[src/rtl/packet_tx_scheduler.sv]
// Two-requester round-robin packet scheduler that serialises one byte per frame
// (start, 8 data bits MSB first, even parity, stop) followed by a forced idle gap.

module packet_tx_scheduler_chk (
    input logic       clk,
    input logic       rst_n,
    input logic [1:0] gnt,
    input logic       busy,
    input logic       ser_out,
    input logic       done
);

    a_gnt_onehot: assert property (@(posedge clk) disable iff (!rst_n) $onehot0(gnt));
    a_gnt_frame:  assert property (@(posedge clk) disable iff (!rst_n) (gnt != 2'b00) |-> (busy && !ser_out));
    a_done_busy:  assert property (@(posedge clk) disable iff (!rst_n) done |-> busy);

endmodule

module packet_tx_scheduler #(
    parameter int BIT_CYCLES = 10,
    parameter int GAP_BITS   = 2
) (
    input  logic       clk,
    input  logic       rst_n,
    input  logic [1:0] req,
    input  logic [7:0] data0,
    input  logic [7:0] data1,
    input  logic [1:0] err_inj,
    output logic [1:0] gnt,
    output logic       busy,
    output logic       ser_out,
    output logic       done
);

    localparam int CNT_W = (BIT_CYCLES > 1) ? $clog2(BIT_CYCLES) : 1;
    localparam int IDX_W = ($clog2(GAP_BITS) > 3) ? $clog2(GAP_BITS) : 3;

    localparam logic [CNT_W-1:0] CNT_ZERO  = {CNT_W{1'b0}};
    localparam logic [CNT_W-1:0] CNT_ONE   = CNT_W'(1);
    localparam logic [CNT_W-1:0] CNT_LAST  = CNT_W'(BIT_CYCLES - 1);
    // done is registered, so it is armed one cycle before the last stop cycle
    localparam logic [CNT_W-1:0] CNT_DONE  = CNT_W'(BIT_CYCLES - 2);
    localparam logic [IDX_W-1:0] IDX_ZERO  = {IDX_W{1'b0}};
    localparam logic [IDX_W-1:0] IDX_ONE   = IDX_W'(1);
    localparam logic [IDX_W-1:0] DATA_LAST = IDX_W'(7);
    localparam logic [IDX_W-1:0] GAP_LAST  = IDX_W'(GAP_BITS - 1);

    typedef enum logic [2:0] {
        IDLE   = 3'd0,
        START  = 3'd1,
        DATA   = 3'd2,
        PARITY = 3'd3,
        STOP   = 3'd4,
        GAP    = 3'd5
    } state_t;

    function automatic logic even_parity(input logic [7:0] d);
        return ^d;
    endfunction

    state_t           state_r, state_s;
    logic [CNT_W-1:0] cnt_r,   cnt_s;
    logic [IDX_W-1:0] idx_r,   idx_s;
    logic [7:0]       shift_r, shift_s;
    logic             par_r,   par_s;
    logic             stop_r,  stop_s;
    logic             prio_r,  prio_s;
    logic [1:0]       gnt_r,   gnt_s;
    logic             busy_r,  busy_s;
    logic             ser_r,   ser_s;
    logic             done_r,  done_s;

    logic             bit_end_s;
    logic             sel_s;
    logic [7:0]       sel_data_s;

    assign bit_end_s  = (cnt_r == CNT_LAST);
    // single requester always wins; on contention prio_r names the favoured one
    assign sel_s      = (req == 2'b11) ? prio_r : req[1];
    assign sel_data_s = sel_s ? data1 : data0;

    // Next-state, datapath and output computation for the frame sequencer
    always_comb begin
        state_s = state_r;
        cnt_s   = cnt_r;
        idx_s   = idx_r;
        shift_s = shift_r;
        par_s   = par_r;
        stop_s  = stop_r;
        prio_s  = prio_r;
        gnt_s   = 2'b00;
        busy_s  = busy_r;
        ser_s   = ser_r;
        done_s  = 1'b0;

        case (state_r)
            IDLE: begin
                cnt_s  = CNT_ZERO;
                idx_s  = IDX_ZERO;
                ser_s  = 1'b1;
                busy_s = 1'b0;
                if (req != 2'b00) begin
                    state_s = START;
                    gnt_s   = sel_s ? 2'b10 : 2'b01;
                    prio_s  = ~sel_s;
                    shift_s = sel_data_s;
                    par_s   = even_parity(sel_data_s) ^ err_inj[0];
                    stop_s  = 1'b1 ^ err_inj[1];
                    busy_s  = 1'b1;
                    ser_s   = 1'b0;
                end else begin
                    state_s = IDLE;
                end
            end

            START: begin
                if (bit_end_s) begin
                    state_s = DATA;
                    cnt_s   = CNT_ZERO;
                    idx_s   = IDX_ZERO;
                    ser_s   = shift_r[7];
                    shift_s = {shift_r[6:0], 1'b0};
                end else begin
                    cnt_s = cnt_r + CNT_ONE;
                end
            end

            DATA: begin
                if (bit_end_s) begin
                    cnt_s = CNT_ZERO;
                    if (idx_r == DATA_LAST) begin
                        state_s = PARITY;
                        ser_s   = par_r;
                    end else begin
                        idx_s   = idx_r + IDX_ONE;
                        ser_s   = shift_r[7];
                        shift_s = {shift_r[6:0], 1'b0};
                    end
                end else begin
                    cnt_s = cnt_r + CNT_ONE;
                end
            end

            PARITY: begin
                if (bit_end_s) begin
                    state_s = STOP;
                    cnt_s   = CNT_ZERO;
                    ser_s   = stop_r;
                end else begin
                    cnt_s = cnt_r + CNT_ONE;
                end
            end

            STOP: begin
                done_s = (cnt_r == CNT_DONE);
                if (bit_end_s) begin
                    state_s = GAP;
                    cnt_s   = CNT_ZERO;
                    idx_s   = IDX_ZERO;
                    ser_s   = 1'b1;
                end else begin
                    cnt_s = cnt_r + CNT_ONE;
                end
            end

            GAP: begin
                ser_s = 1'b1;
                if (bit_end_s) begin
                    cnt_s = CNT_ZERO;
                    if (idx_r == GAP_LAST) begin
                        state_s = IDLE;
                        idx_s   = IDX_ZERO;
                        busy_s  = 1'b0;
                    end else begin
                        idx_s = idx_r + IDX_ONE;
                    end
                end else begin
                    cnt_s = cnt_r + CNT_ONE;
                end
            end

            default: begin
                state_s = IDLE;
                cnt_s   = CNT_ZERO;
                idx_s   = IDX_ZERO;
                ser_s   = 1'b1;
                busy_s  = 1'b0;
            end
        endcase
    end

    // State and registered-output update with asynchronous reset
    always_ff @(posedge clk or negedge rst_n) begin
        if (!rst_n) begin
            state_r <= IDLE;
            cnt_r   <= CNT_ZERO;
            idx_r   <= IDX_ZERO;
            shift_r <= 8'h00;
            par_r   <= 1'b0;
            stop_r  <= 1'b1;
            prio_r  <= 1'b0;
            gnt_r   <= 2'b00;
            busy_r  <= 1'b0;
            ser_r   <= 1'b1;
            done_r  <= 1'b0;
        end else begin
            state_r <= state_s;
            cnt_r   <= cnt_s;
            idx_r   <= idx_s;
            shift_r <= shift_s;
            par_r   <= par_s;
            stop_r  <= stop_s;
            prio_r  <= prio_s;
            gnt_r   <= gnt_s;
            busy_r  <= busy_s;
            ser_r   <= ser_s;
            done_r  <= done_s;
        end
    end

    assign gnt     = gnt_r;
    assign busy    = busy_r;
    assign ser_out = ser_r;
    assign done    = done_r;

    packet_tx_scheduler_chk u_chk (
        .clk     (clk),
        .rst_n   (rst_n),
        .gnt     (gnt_r),
        .busy    (busy_r),
        .ser_out (ser_r),
        .done    (done_r)
    );

endmodule

[config.mk]
export PLATFORM = asap7
export DESIGN_NAME = packet_tx_scheduler
export DESIGN_NICKNAME = d
export VERILOG_FILES = /design/src/rtl/packet_tx_scheduler.sv
export SDC_FILE = /design/constraint.sdc
export NUM_CORES = 1
export LEC_CHECK = 0
export BUFFER_PORTS_ARGS = -buffer_cell BUFx2_ASAP7_75t_R
export CORE_ASPECT_RATIO = 0.7
export CORE_MARGIN = 3
export CORE_UTILIZATION = 54
export CORNER = BC
export CTS_BUF_LIST = BUFx8_ASAP7_75t_R
export DETAILED_ROUTE_END_ITERATION = 10
export PLACE_DENSITY = 0.79
export SLEW_MARGIN = 20
export SYNTH_ARGS = -nofsm -noshare
export SYNTH_HDL_FRONTEND = slang
export SYNTH_SLANG_ARGS = --single-unit
[constraint.sdc]
# times in ps, capacitances in fF
create_clock -name clk -period 180 [get_ports clk]
set_input_delay 9 -clock clk [delete_from_list [all_inputs] [get_ports clk]]
set_output_delay 9 -clock clk [all_outputs]
set_load 1 [all_outputs]
==> reports/metrics.csv, run 1 <==
stage,metric,value,unit
synthesis,yosys.area_share.simple,25.61,%
routing,dr_wl_m3,305,um
floorplanning,coreArea,45.20,um^2
floorplanning,start_util,59.32,%
synthesis,ys_seq_area_share,36.76,%
global_routing,grt_pass1_wl,1.024,mm
routing,routedWlPerCell,1.902,um
placement,io_buffers,26,
worst_setup_path,cp_top_family,compound AO/OA/AOI/OAI gates,
synthesis,synth_xor_area_share,7.178,%
routing,ant_nets,0,
sta,max_slew_margin,75.70,%
sta,fmax,5307,MHz
sta,fin_crit,188.4,ps
worst_setup_path,crit_arrival,211,ps
placement,gp_congestion,0.5366,
worst_setup_path,cp-start-kind,flip-flop,
synthesis,post_synth_fa_ha_maj_area_fraction,0,%
cts,cts_buffers,3,
power_and_ir_drop,leakage,0.02100,uW
cts,clk_pin_slew,15,ps
cts,clock_path_buffers,2,
routing,drt_iter0_markers,68,
worst_setup_path,cp_num_buf_inv,1,
sta,finalWorstSetupSlack,-8.446,ps
routing,vias,2235,
status,status,"finished, violations left",
power_and_ir_drop,cellPowerDensity,47750,nW/um^2
routing,highest_layer,M6,
routing,wl_m2,247,um
status,violations,"negative hold slack, negative setup slack",
worst_setup_path,path_class,flip-flop to flip-flop,
synthesis,synth_area,26.81,um^2
sta,post-route-period-util,104.7,%
floorplanning,fp.dieArea,171.6,um^2
sta,setup_violations,14,
global_routing,track_usage,4.567,%
worst_setup_path,worstPathRequired,202,ps
worst_setup_path,critPathSlowestCell,DFFASRHQNx1,
cells_and_area,final_cells,338,
global_routing,grt_pass1_vias,2064,
worst_setup_path,cp_max_fo,8,
sta,drv_slew,0,
synthesis,synth_comb_area_leader,simple AND/OR/NAND/NOR gates,
cts,clk_latency,36,ps
floorplanning,rows,20,
synthesis,synth_area_per_cell,0.1334,um^2
cts,cts.htree.levels,1,
routing,drt-pass1-iter-count,4,
cells_and_area,syn2layout_area_growth,33.77,%
placement,placed_cells,317,
worst_setup_path,critical_path.cell_chain,INVx1 -> OR3x2 -> AND2x4 -> OA211x2 -> AOI211x1 -> AO21x1,
run,cap_violations,0,
floorplanning,die_y,11.90,um
sta,rsz0062_at_grt,true,
hold_path,hold_class,input port to async pin,
global_routing,grt_max_degree,25,
synthesis,synth_seq_cells,26,
power_and_ir_drop,peakVddDrop,18160,uV
worst_setup_path,crit_path_end_kind,flip-flop,
sta,hold_ws,-0.1187,ps
cells_and_area,multi_input_area,15.45,um^2
power_and_ir_drop,fin_total_pwr,1713,uW
cells_and_area,final_cell_mix,"BUFx3, BUFx2, INVx1, DFFASRHQNx1, TIEHIx1",
routing,wl_m4,52,um
sta,hold_violations,1,
sta,finalSetupTns,-54.58,ps
sta,skew,2.530,ps
sta,worst_pin_slew,77.75,ps
global_routing,grt_overflow,0,
placement,dp_slack,-9.382,ps
routing,vias_per_cell,6.612,
cts,cts_tree,done,
routing,drc,0,
cells_and_area,final_net_count,321,
cells_and_area,fillers,215,
routing,routed_wl,643,um
synthesis,syn_inst,201,
cts,root_buffer,BUFx8,
floorplanning,io-pin-count,27,
synthesis,ys_types,33,
synthesis,yosysWarnings,1,
cells_and_area,antenna_cells,0,
cells_and_area,drive_gt1_share,45.30,%
placement,hpwl,471.8,um
floorplanning,die_w,14.42,um
cts,numClockSinks,26,
cells_and_area,seq_area,9.856,um^2
worst_setup_path,worst_path_largest_cell_delay,51,ps
synthesis,synth_compound_area_share,23.44,%
-- worst reg2reg max path, delay by kind of cell (launching register included) --
kind                   cells  stage delay, ps
AOI/OAI and AO/OA          3              57
buffers and inverters      1              15
DFF                        1              51
and+or+nand+nor            2              52
-- cells by family after synthesis --
| kind of cell | after synthesis |
|---|---|
| compound gates | 54 |
| xor+xnor | 12 |
| buf+inv | 33 |
| flops | 26 |
| other cells | 1 |
| simple gates | 75 |
-- through the flow --
step / utilization [%] / cell area [um^2]
6_report: 79.35 / 35.87
5_1_grt: 79.35 / 35.87
4_1_cts: 78.39 / 35.43
3_5_place_dp: 73.71 / 33.32
3_3_place_gp: 73.71 / 33.32
2_1_floorplan: - / 28.18
-- final cells by class --
type	instances	share of cell area, %
Clock buffer	4	1.951
Inverter	28	3.537
Multi-Input combinational cell	141	43.09
Sequential cell	26	27.48
Tap cell	40	3.252
Tie cell	26	3.171
Timing Repair Buffer	73	17.52
-- where the power goes --
group / internal, uW / total, uW / switching [uW]
clock: 101 / 170 / 69.6
combinational: 601 / 1130 / 529
sequential: 340 / 413 / 72.9
-- per-layer routing --
metal  track usage, %  vias to the layer above
M1                  -                      847
M2              10.37                     1215
M3              8.944                      143
M4              1.248                       28
M5              1.537                        2
M6                  0                        0
M7                  0                        -
-- sequential cells by signal (all words and copies together) (netlist names) --
name,count
par_r,1
shift_r,8
stop_r,1
busy,1
done,1
prio_r,1
state_r,3
idx_r,3
gnt,2
cnt_r,4
ser_out,1
-- path summary, 6_finish.rpt --
| check | cells past startpoint | slack (ps) | endpoint | from |
|---|---|---|---|---|
| setup / recovery | 6 | -8 | shift_r[6]$_DFFE_PN0P_ | state_r[0]$_DFFE_PN0P_ |
| hold / removal | 4 | -0.1 | ser_out$_DFFE_PN1P_ | rst_n |
| setup reg to reg | 6 | -8 | shift_r[6]$_DFFE_PN0P_ | state_r[0]$_DFFE_PN0P_ |
| hold reg to reg | 1 | 40 | ser_out$_DFFE_PN1P_ | ser_out$_DFFE_PN1P_ |
| max in group asynchronous | 5 | 128 | shift_r[0]$_DFFE_PN0P_ | rst_n |
| min in group clk | 4 | 6 | stop_r$_DFFE_PN1P_ | err_inj[1] |
-- synth_stat cells --
cell type | number | area (um^2)
INVx1 | 27 | 1.181
DFFASRHQNx1 | 26 | 9.856
AO21x1 | 20 | 1.750
NAND2x1 | 19 | 1.662
AND3x1 | 11 | 0.9623
NOR2x1 | 11 | 0.9623
OA211x2 | 10 | 1.166
XNOR2x2 | 10 | 1.604
AND2x2 | 9 | 0.7873
OR2x2 | 9 | 0.7873
AOI211x1 | 7 | 1.225
OR3x1 | 7 | 0.6124
AOI21x1 | 5 | 0.5832
AND4x1 | 3 | 0.3062
OAI21x1 | 3 | 0.3499
AND4x2 | 2 | 0.2333
AO221x1 | 2 | 0.2916
BUFx3 | 2 | 0.1750
BUFx6f | 2 | 0.2916
OA21x2 | 2 | 0.2041
XOR2x2 | 2 | 0.3208
AND3x2 | 1 | 0.1021
AND3x4 | 1 | 0.2041
AO21x2 | 1 | 0.1021
AO22x1 | 1 | 0.1312
AO32x1 | 1 | 0.1166
AOI22x1 | 1 | 0.1458
BUFx4f | 1 | 0.1166
INVx3 | 1 | 0.07290
NOR2x2 | 1 | 0.1458
OA31x2 | 1 | 0.2187
OR3x2 | 1 | 0.1021
TIEHIx1 | 1 | 0.04374
-- what timing repair did --
item                                    CTS  global route
endpoints found under the setup margin   14            16
setup buffers                             5             4
gates cloned                              1             0
endpoints found under the hold margin    28             0
hold buffers                              7             0
pin swaps                                15            13
resized for setup                         9             3
Note: power is estimated with default switching activity, not from simulation.
==> run 2: changes to the inputs <==
Settings changed: PLACE_DENSITY 0.79 to 0.91.
==> run 2 against run 1 <==
The run ends with negative setup slack unresolved. Design area decreased by 0.37%. Final cell count increased by 0.30%. Sequential share of layout area rose by 0.10 points. Core utilization shrank 0.29 points. Clock skew shrank 0.29 ps. Sequential power is essentially flat. Power decreased by 2.4%. First-iteration DRC count is 4.4% higher. Maximum frequency fell by 1.7%. Register-to-register slack worse by 3 ps. Clock power decreased by 12%. Critical endpoint is now shift_r[4]$_DFFE_PN0P_. Highest routed layer is now M5.
==> reports/metrics.csv, run 2 (synthesis results as in run 1) <==
stage,metric,value,unit,change
sta,fmax,5217,MHz,was 5307 MHz
routing,wl_m4,69,um,was 52 um
sta,rsz0062_at_grt,true,,unchanged
power_and_ir_drop,pwr-share-clk,9.0,%,was 9.9%
cts,clock_path_buffers,2,,unchanged
worst_setup_path,crit_arrival,213,ps,was 211 ps
cells_and_area,antenna_cells,0,,unchanged
cts,cts_buffers,3,,unchanged
sta,skew,2.241,ps,was 2.530 ps
cells_and_area,reg_top3,"shift_r (8), cnt_r (4)",,unchanged
global_routing,grt_max_degree,25,,unchanged
power_and_ir_drop,switching_share,39.48,%,was 39.19%
cells_and_area,drive_gt1_share,44.48,%,was 45.30%
power_and_ir_drop,switchingPower,659.7,uW,was 671.2 uW
sta,hold_violations,0,,was 1
power_and_ir_drop,cellPowerDensity,46770,nW/um^2,"was 47,750 nW/um^2"
worst_setup_path,r2r_end,shift_r[4]$_DFFE_PN0P_,,was shift_r[6]$_DFFE_PN0P_
routing,dr_wl_m3,274,um,was 305 um
sta,drv_slew,0,,unchanged
sta,max_slew_margin,74.97,%,was 75.70%
sta,finalWorstSetupSlack,-11.67,ps,was -8.446 ps
floorplanning,rows,20,,unchanged
cts,root_buffer,BUFx8,,unchanged
worst_setup_path,rrSetupSlack,-12,ps,was -8 ps
floorplanning,die_w,14.42,um,unchanged
worst_setup_path,ff2ff_path_depth,7,,was 6
status,violations,negative setup slack,,"was negative hold slack, negative setup slack"
sta,setup_violations,16,,was 14
cells_and_area,final_net_count,322,,was 321
cts,numClockSinks,26,,unchanged
placement,placed_cells,316,,was 317
worst_setup_path,cp-start-kind,flip-flop,,unchanged
hold_path,hold_class,input port to async pin,,unchanged
cells_and_area,fillers,204,,was 215
routing,routedWlPerCell,1.867,um,was 1.902 um
global_routing,grt_pass1_vias,2048,,"was 2,064"
status,status,"finished, violations left",,unchanged
sta,fin_crit,191.7,ps,was 188.4 ps
routing,routed_wl,633,um,was 643 um
sta,post-route-period-util,106.5,%,was 104.7%
cells_and_area,largest_reg_flops,8,,unchanged
placement,gp_congestion,0.5607,,was 0.5366
routing,vias,2216,,"was 2,235"
cells_and_area,fin_util,79.06,%,was 79.35%
worst_setup_path,cp_max_fo,8,,unchanged
routing,vias_per_cell,6.537,,was 6.612
power_and_ir_drop,fin_total_pwr,1671,uW,was 1713 uW
routing,wl_m2,237,um,was 247 um
cells_and_area,final_cell_mix,"BUFx3, BUFx2, INVx1",,"was BUFx3, BUFx2, INVx1, DFFASRHQNx1, TIEHIx1"
placement,io_buffers,26,,unchanged
power_and_ir_drop,leakage,0.02078,uW,was 0.02100 uW
cts,clk_pin_slew,15,ps,about the same
floorplanning,die_y,11.90,um,unchanged
routing,ant_nets,0,,unchanged
routing,drt-pass1-iter-count,2,,was 4
power_and_ir_drop,internal_power,1011,uW,was 1042 uW
power_and_ir_drop,combPwrFrac,66.4,%,was 66.0%
global_routing,track_usage,4.451,%,was 4.567%
cells_and_area,layout_commonest_cell,BUFx3,,
placement,hpwl,487.8,um,was 471.8 um
routing,drt_iter0_markers,71,,was 68
sta,finalSetupTns,-116.5,ps,was -54.58 ps
floorplanning,start_util,59.32,%,unchanged
power_and_ir_drop,peakVddDrop,20270,uV,"was 18,160 uV"
cts,clk_latency,36,ps,about the same
cells_and_area,final_cells,339,,was 338
cells_and_area,largest-register,shift_r,,unchanged
run,cap_violations,0,,unchanged
cts,cts_tree,done,,unchanged
worst_setup_path,worstPathRequired,202,ps,about the same
worst_setup_path,crit_path_end_kind,flip-flop,,unchanged
worst_setup_path,reg2reg_from,cnt_r[0]$_DFF_PN0_,,was state_r[0]$_DFFE_PN0P_
sta,worst_pin_slew,80.11,ps,was 77.75 ps
power_and_ir_drop,pwr-share-seq,24.6,%,was 24.1%
global_routing,grt_overflow,0,,unchanged
worst_setup_path,path_class,flip-flop to flip-flop,,unchanged
floorplanning,coreArea,45.20,um^2,unchanged
cells_and_area,syn2layout_area_growth,33.28,%,was 33.77%
floorplanning,io-pin-count,27,,unchanged
cts,cts.htree.levels,1,,unchanged
routing,drc,0,,unchanged
floorplanning,fp.dieArea,171.6,um^2,unchanged
placement,dp_slack,-8.701,ps,was -9.382 ps
global_routing,grt_pass1_wl,1.000,mm,was 1.024 mm
## run 2: changes by cell type in the layout (fill, tap and decap cells not counted)
cell / delta
INVx1: +1
BUFx4f: -1
BUFx3: +2
BUFx6f: -1
NAND2x1: +2
AND3x2: -1
BUFx8: -1
AND2x2: +1
NAND2x2: -2
INVx3: +1
INVx2: -1
AND3x4: +1
## run 2: area by class of cell
class | count | area (um^2) | share of cell area (%)
Tie cell | 26 | 1.137 | 3.182
Multi-Input combinational cell | 142 | 15.53 | 43.45
Clock inverter | 1 | 0.07290 | 0.2040
Sequential cell | 26 | 9.856 | 27.58
Clock buffer | 3 | 0.5249 | 1.469
Inverter | 28 | 1.254 | 3.509
Timing Repair Buffer | 73 | 6.197 | 17.34
Tap cell | 40 | 1.166 | 3.264
## run 2: power by group through the flow
stage	Clock (uW)	Sequential [uW]	Combinational (uW)
finish	150	411	1110
CTS	151	412	1080
floorplan	0	416	786
global route	153	418	1150
global placement	0	413	995
detailed placement	0	415	1010
## run 2: critical path, cell delays in order, from the launching register on
cell	delay (ps)
DFFASRHQNx1	50
INVx3	8
AND4x2	33
AND4x1	26
OAI21x1	12
BUFx6f	18
AOI211x1	13
AO21x1	14
## run 2: routing by layer
metal	track usage, %	share of wire [%]	vias to the layer above
M1	-	-	850
M2	10.51	37	1166
M3	7.923	43	177
M4	1.112	11	23
M5	2.185	8.1	0
M6	0	0	0
M7	0	0	-
## run 2: how the worst max path moves through the flow
stage / from / end / depth (start not counted)
2_1_floorplan: cnt_r[0]$_DFF_PN0_ / shift_r[0]$_DFFE_PN0P_ / 7
3_3_place_gp: state_r[2]$_DFFE_PN0P_ / shift_r[4]$_DFFE_PN0P_ / 7
3_5_place_dp: state_r[2]$_DFFE_PN0P_ / shift_r[4]$_DFFE_PN0P_ / 7
4_1_cts: state_r[1]$_DFFE_PN0P_ / shift_r[4]$_DFFE_PN0P_ / 7
5_1_grt: cnt_r[0]$_DFF_PN0_ / shift_r[4]$_DFFE_PN0P_ / 7
6_report: cnt_r[0]$_DFF_PN0_ / shift_r[4]$_DFFE_PN0P_ / 7
## run 2: timing repair
action | 4_1_cts | 5_1_grt
pin swaps | 15 | 7
resized for setup | 4 | 1
hold buffers | 7 | 0
gates cloned | 3 | 0
setup buffers | 5 | 4
endpoints found under the hold margin | 28 | 0
endpoints found under the setup margin | 15 | 16
## run 2: stage by stage
| stage | area (um^2) | hold slack (ps) |
|---|---|---|
| after detailed placement | 33.29 | 24.43 |
| after floorplan | 28.18 | -16.79 |
| after CTS | 35.37 | 0.4782 |
| after global routing | 35.74 | 1.280 |
| final | 35.74 | 0.7394 |
| after global placement | 33.29 | 24.56 |
==> run 3: changes to the inputs <==
Settings changed: CAP_MARGIN from default to 15, REMOVE_ABC_BUFFERS from default to 1.
==> run 3 against run 2 <==
The run still ends with negative setup slack unresolved. Register-to-register slack improved by 2 ps. Design area up 0.41%. Routed wire length rose by 3.2%. First-iteration DRC count decreased by 37%. Sequential share of layout area fell by 0.11 points. Sequential cell count unchanged. Sequential power rose by 1%. Power grew 4.0%.
==> reports/metrics.csv, run 3 (synthesis results as in run 1) <==
stage,metric,value,unit,change
sta,rsz0062_at_grt,true,,unchanged
global_routing,grt_max_degree,15,,was 25
global_routing,grt_pass1_vias,2053,,"was 2,048"
cts,cts_tree,done,,unchanged
power_and_ir_drop,cellPowerDensity,48420,nW/um^2,"was 46,770 nW/um^2"
cells_and_area,syn2layout_area_growth,33.82,%,was 33.28%
worst_setup_path,path_class,flip-flop to flip-flop,,unchanged
floorplanning,die_w,14.42,um,unchanged
sta,fin_crit,190.0,ps,was 191.7 ps
worst_setup_path,cp_top_family,simple AND/OR/NAND/NOR gates,,unchanged
worst_setup_path,worst_path_largest_cell_delay,46,ps,was 50 ps
sta,post-route-period-util,105.6,%,was 106.5%
status,status,"finished, violations left",,unchanged
worst_setup_path,critical_path.cell_chain,NAND2x1 -> BUFx3 -> AND3x1 -> AO21x1 -> XNOR2x2 -> AND3x1 -> OA31x2,,was INVx3 -> AND4x2 -> AND4x1 -> OAI21x1 -> BUFx6f -> AOI211x1 -> AO21x1
cells_and_area,final_net_count,323,,was 322
placement,dp_slack,-11.96,ps,was -8.701 ps
routing,vias,2216,,unchanged
sta,skew,2.184,ps,was 2.241 ps
cells_and_area,layout_commonest_cell,BUFx3,,unchanged
cts,numClockSinks,26,,unchanged
floorplanning,die_y,11.90,um,unchanged
routing,routedWlPerCell,1.921,um,was 1.867 um
cts,cts.htree.levels,1,,unchanged
worst_setup_path,crit_path_end_kind,flip-flop,,unchanged
hold_path,hold_class,input port to async pin,,unchanged
worst_setup_path,critPathSlowestCell,DFFASRHQNx1,,unchanged
placement,hpwl,484.7,um,was 487.8 um
cts,clk_latency,36,ps,about the same
floorplanning,fp.dieArea,171.6,um^2,unchanged
cells_and_area,largest-register,shift_r,,unchanged
global_routing,grt_overflow,0,,unchanged
power_and_ir_drop,peakVddDrop,16940,uV,"was 20,270 uV"
routing,vias_per_cell,6.518,,was 6.537
sta,fmax,5263,MHz,was 5217 MHz
power_and_ir_drop,fin_total_pwr,1737,uW,was 1671 uW
floorplanning,start_util,59.32,%,unchanged
worst_setup_path,crit_arrival,213,ps,about the same
cells_and_area,reg_top3,"shift_r (8), cnt_r (4)",,unchanged
cts,cts_buffers,3,,unchanged
worst_setup_path,cp-start-kind,flip-flop,,unchanged
cells_and_area,antenna_cells,0,,unchanged
routing,drc,0,,unchanged
worst_setup_path,worstPathRequired,203,ps,was 202 ps
sta,hold_violations,0,,unchanged
sta,setup_violations,16,,unchanged
cells_and_area,drive_gt1_share,44.67,%,was 44.48%
sta,worst_pin_slew,48.91,ps,was 80.11 ps
cts,clk_pin_slew,15,ps,about the same
routing,ant_nets,0,,unchanged
floorplanning,rows,20,,unchanged
floorplanning,io-pin-count,27,,unchanged
placement,gp_congestion,0.5426,,was 0.5607
routing,drt_iter0_markers,45,,was 71
worst_setup_path,cp_num_buf_inv,1,,was 2
sta,finalWorstSetupSlack,-10.02,ps,was -11.67 ps
worst_setup_path,crit_top_cell,AND3x1,,
global_routing,track_usage,4.436,%,was 4.451%
placement,io_buffers,26,,unchanged
run,cap_violations,0,,unchanged
cells_and_area,final_cell_mix,"BUFx3, BUFx2, INVx1, DFFASRHQNx1, TIEHIx1",,"was BUFx3, BUFx2, INVx1"
cts,root_buffer,BUFx8,,unchanged
worst_setup_path,cp_max_fo,4,,was 8
sta,max_slew_margin,84.71,%,was 74.97%
power_and_ir_drop,leakage,0.02093,uW,was 0.02078 uW
status,violations,negative setup slack,,unchanged
global_routing,grt_pass1_wl,995,um,was 1.000 mm
cells_and_area,largest_reg_flops,8,,unchanged
sta,drv_slew,0,,unchanged
cts,clock_path_buffers,2,,unchanged
routing,drt-pass1-iter-count,2,,unchanged
routing,routed_wl,653,um,was 633 um
floorplanning,coreArea,45.20,um^2,unchanged
-- run 3: cell types whose count changed in the layout (fill, tap and decap cells not counted), sizes merged --
| cell | delta |
|---|---|
| BUF | +3 |
| INV | -1 |
| AND2 | -1 |
-- run 3: worst paths after layout --
path | slack (ps) | endpoint | start | depth (start not counted)
setup / recovery | -10 | par_r$_DFFE_PN0P_ | prio_r$_DFFE_PN0P_ | 7
hold / removal | 0.8 | prio_r$_DFFE_PN0P_ | rst_n | 3
setup reg to reg | -10 | par_r$_DFFE_PN0P_ | prio_r$_DFFE_PN0P_ | 7
hold reg to reg | 40 | stop_r$_DFFE_PN1P_ | stop_r$_DFFE_PN1P_ | 1
max in group asynchronous | 133 | done$_DFF_PN0_ | rst_n | 4
min in group clk | 2 | gnt[1]$_DFF_PN0_ | req[1] | 3
-- run 3: repair_timing --
action,CTS,global route
resized for setup,7,2
setup buffers,7,4
pin swaps,6,11
endpoints found under the hold margin,27,0
setup endpoints to repair,16,16
cloned,1,0
hold buffers,5,0
-- run 3: layer usage --
metal | global-route usage (%) | wire [um] | part of all wire, % | up-vias
M1 | - | - | - | 851
M3 | 8.263 | 310 | 47 | 168
M5 | 1.969 | 45 | 6.9 | 0
M7 | 0 | 0 | 0 | -
M2 | 9.686 | 215 | 33 | 1170
M4 | 1.747 | 83 | 13 | 27
M6 | 0 | 0 | 0 | 0
-- run 3: final cells by class --
class / count / area, um^2
clock buffers: 4 / 0.6998
inverters: 28 / 1.268
fillers: 231 / 9.317
repair buffers: 75 / 6.371
tie cells: 26 / 1.137
flip-flops and latches: 26 / 9.856
multi-input cells: 141 / 15.38
well taps: 40 / 1.166
-- run 3: per-stage QoR --
| stage | TNS [ps] | utilization (%) | instances | hold WS (ps) | cell area, um^2 |
|---|---|---|---|---|---|
| after detailed placement | -134.3 | 73.81 | 319 | 24.99 | 33.36 |
| after floorplan | -344.8 | - | 221 | -16.79 | 27.32 |
| after global placement | -97.48 | 73.81 | 319 | 24.89 | 33.36 |
| after global routing | -186.6 | 79.39 | 340 | 1.533 | 35.88 |
| after CTS | -85.62 | 78.42 | 336 | 0.6456 | 35.44 |
| final | -107.7 | 79.39 | 340 | 0.8157 | 35.88 |
-- run 3: worst reg2reg max path, stage by stage, from the launching register on --
cell and delay (ps):
DFFASRHQNx1 46, NAND2x1 17, BUFx3 18, AND3x1 18
AO21x1 14, XNOR2x2 24, AND3x1 19, OA31x2 21
-- run 3: where the power goes --
part / internal (uW) / switching [uW] / total [uW]
Combinational: 621 / 528 / 1150
Sequential: 340 / 76.3 / 416
Clock: 101 / 71.5 / 172
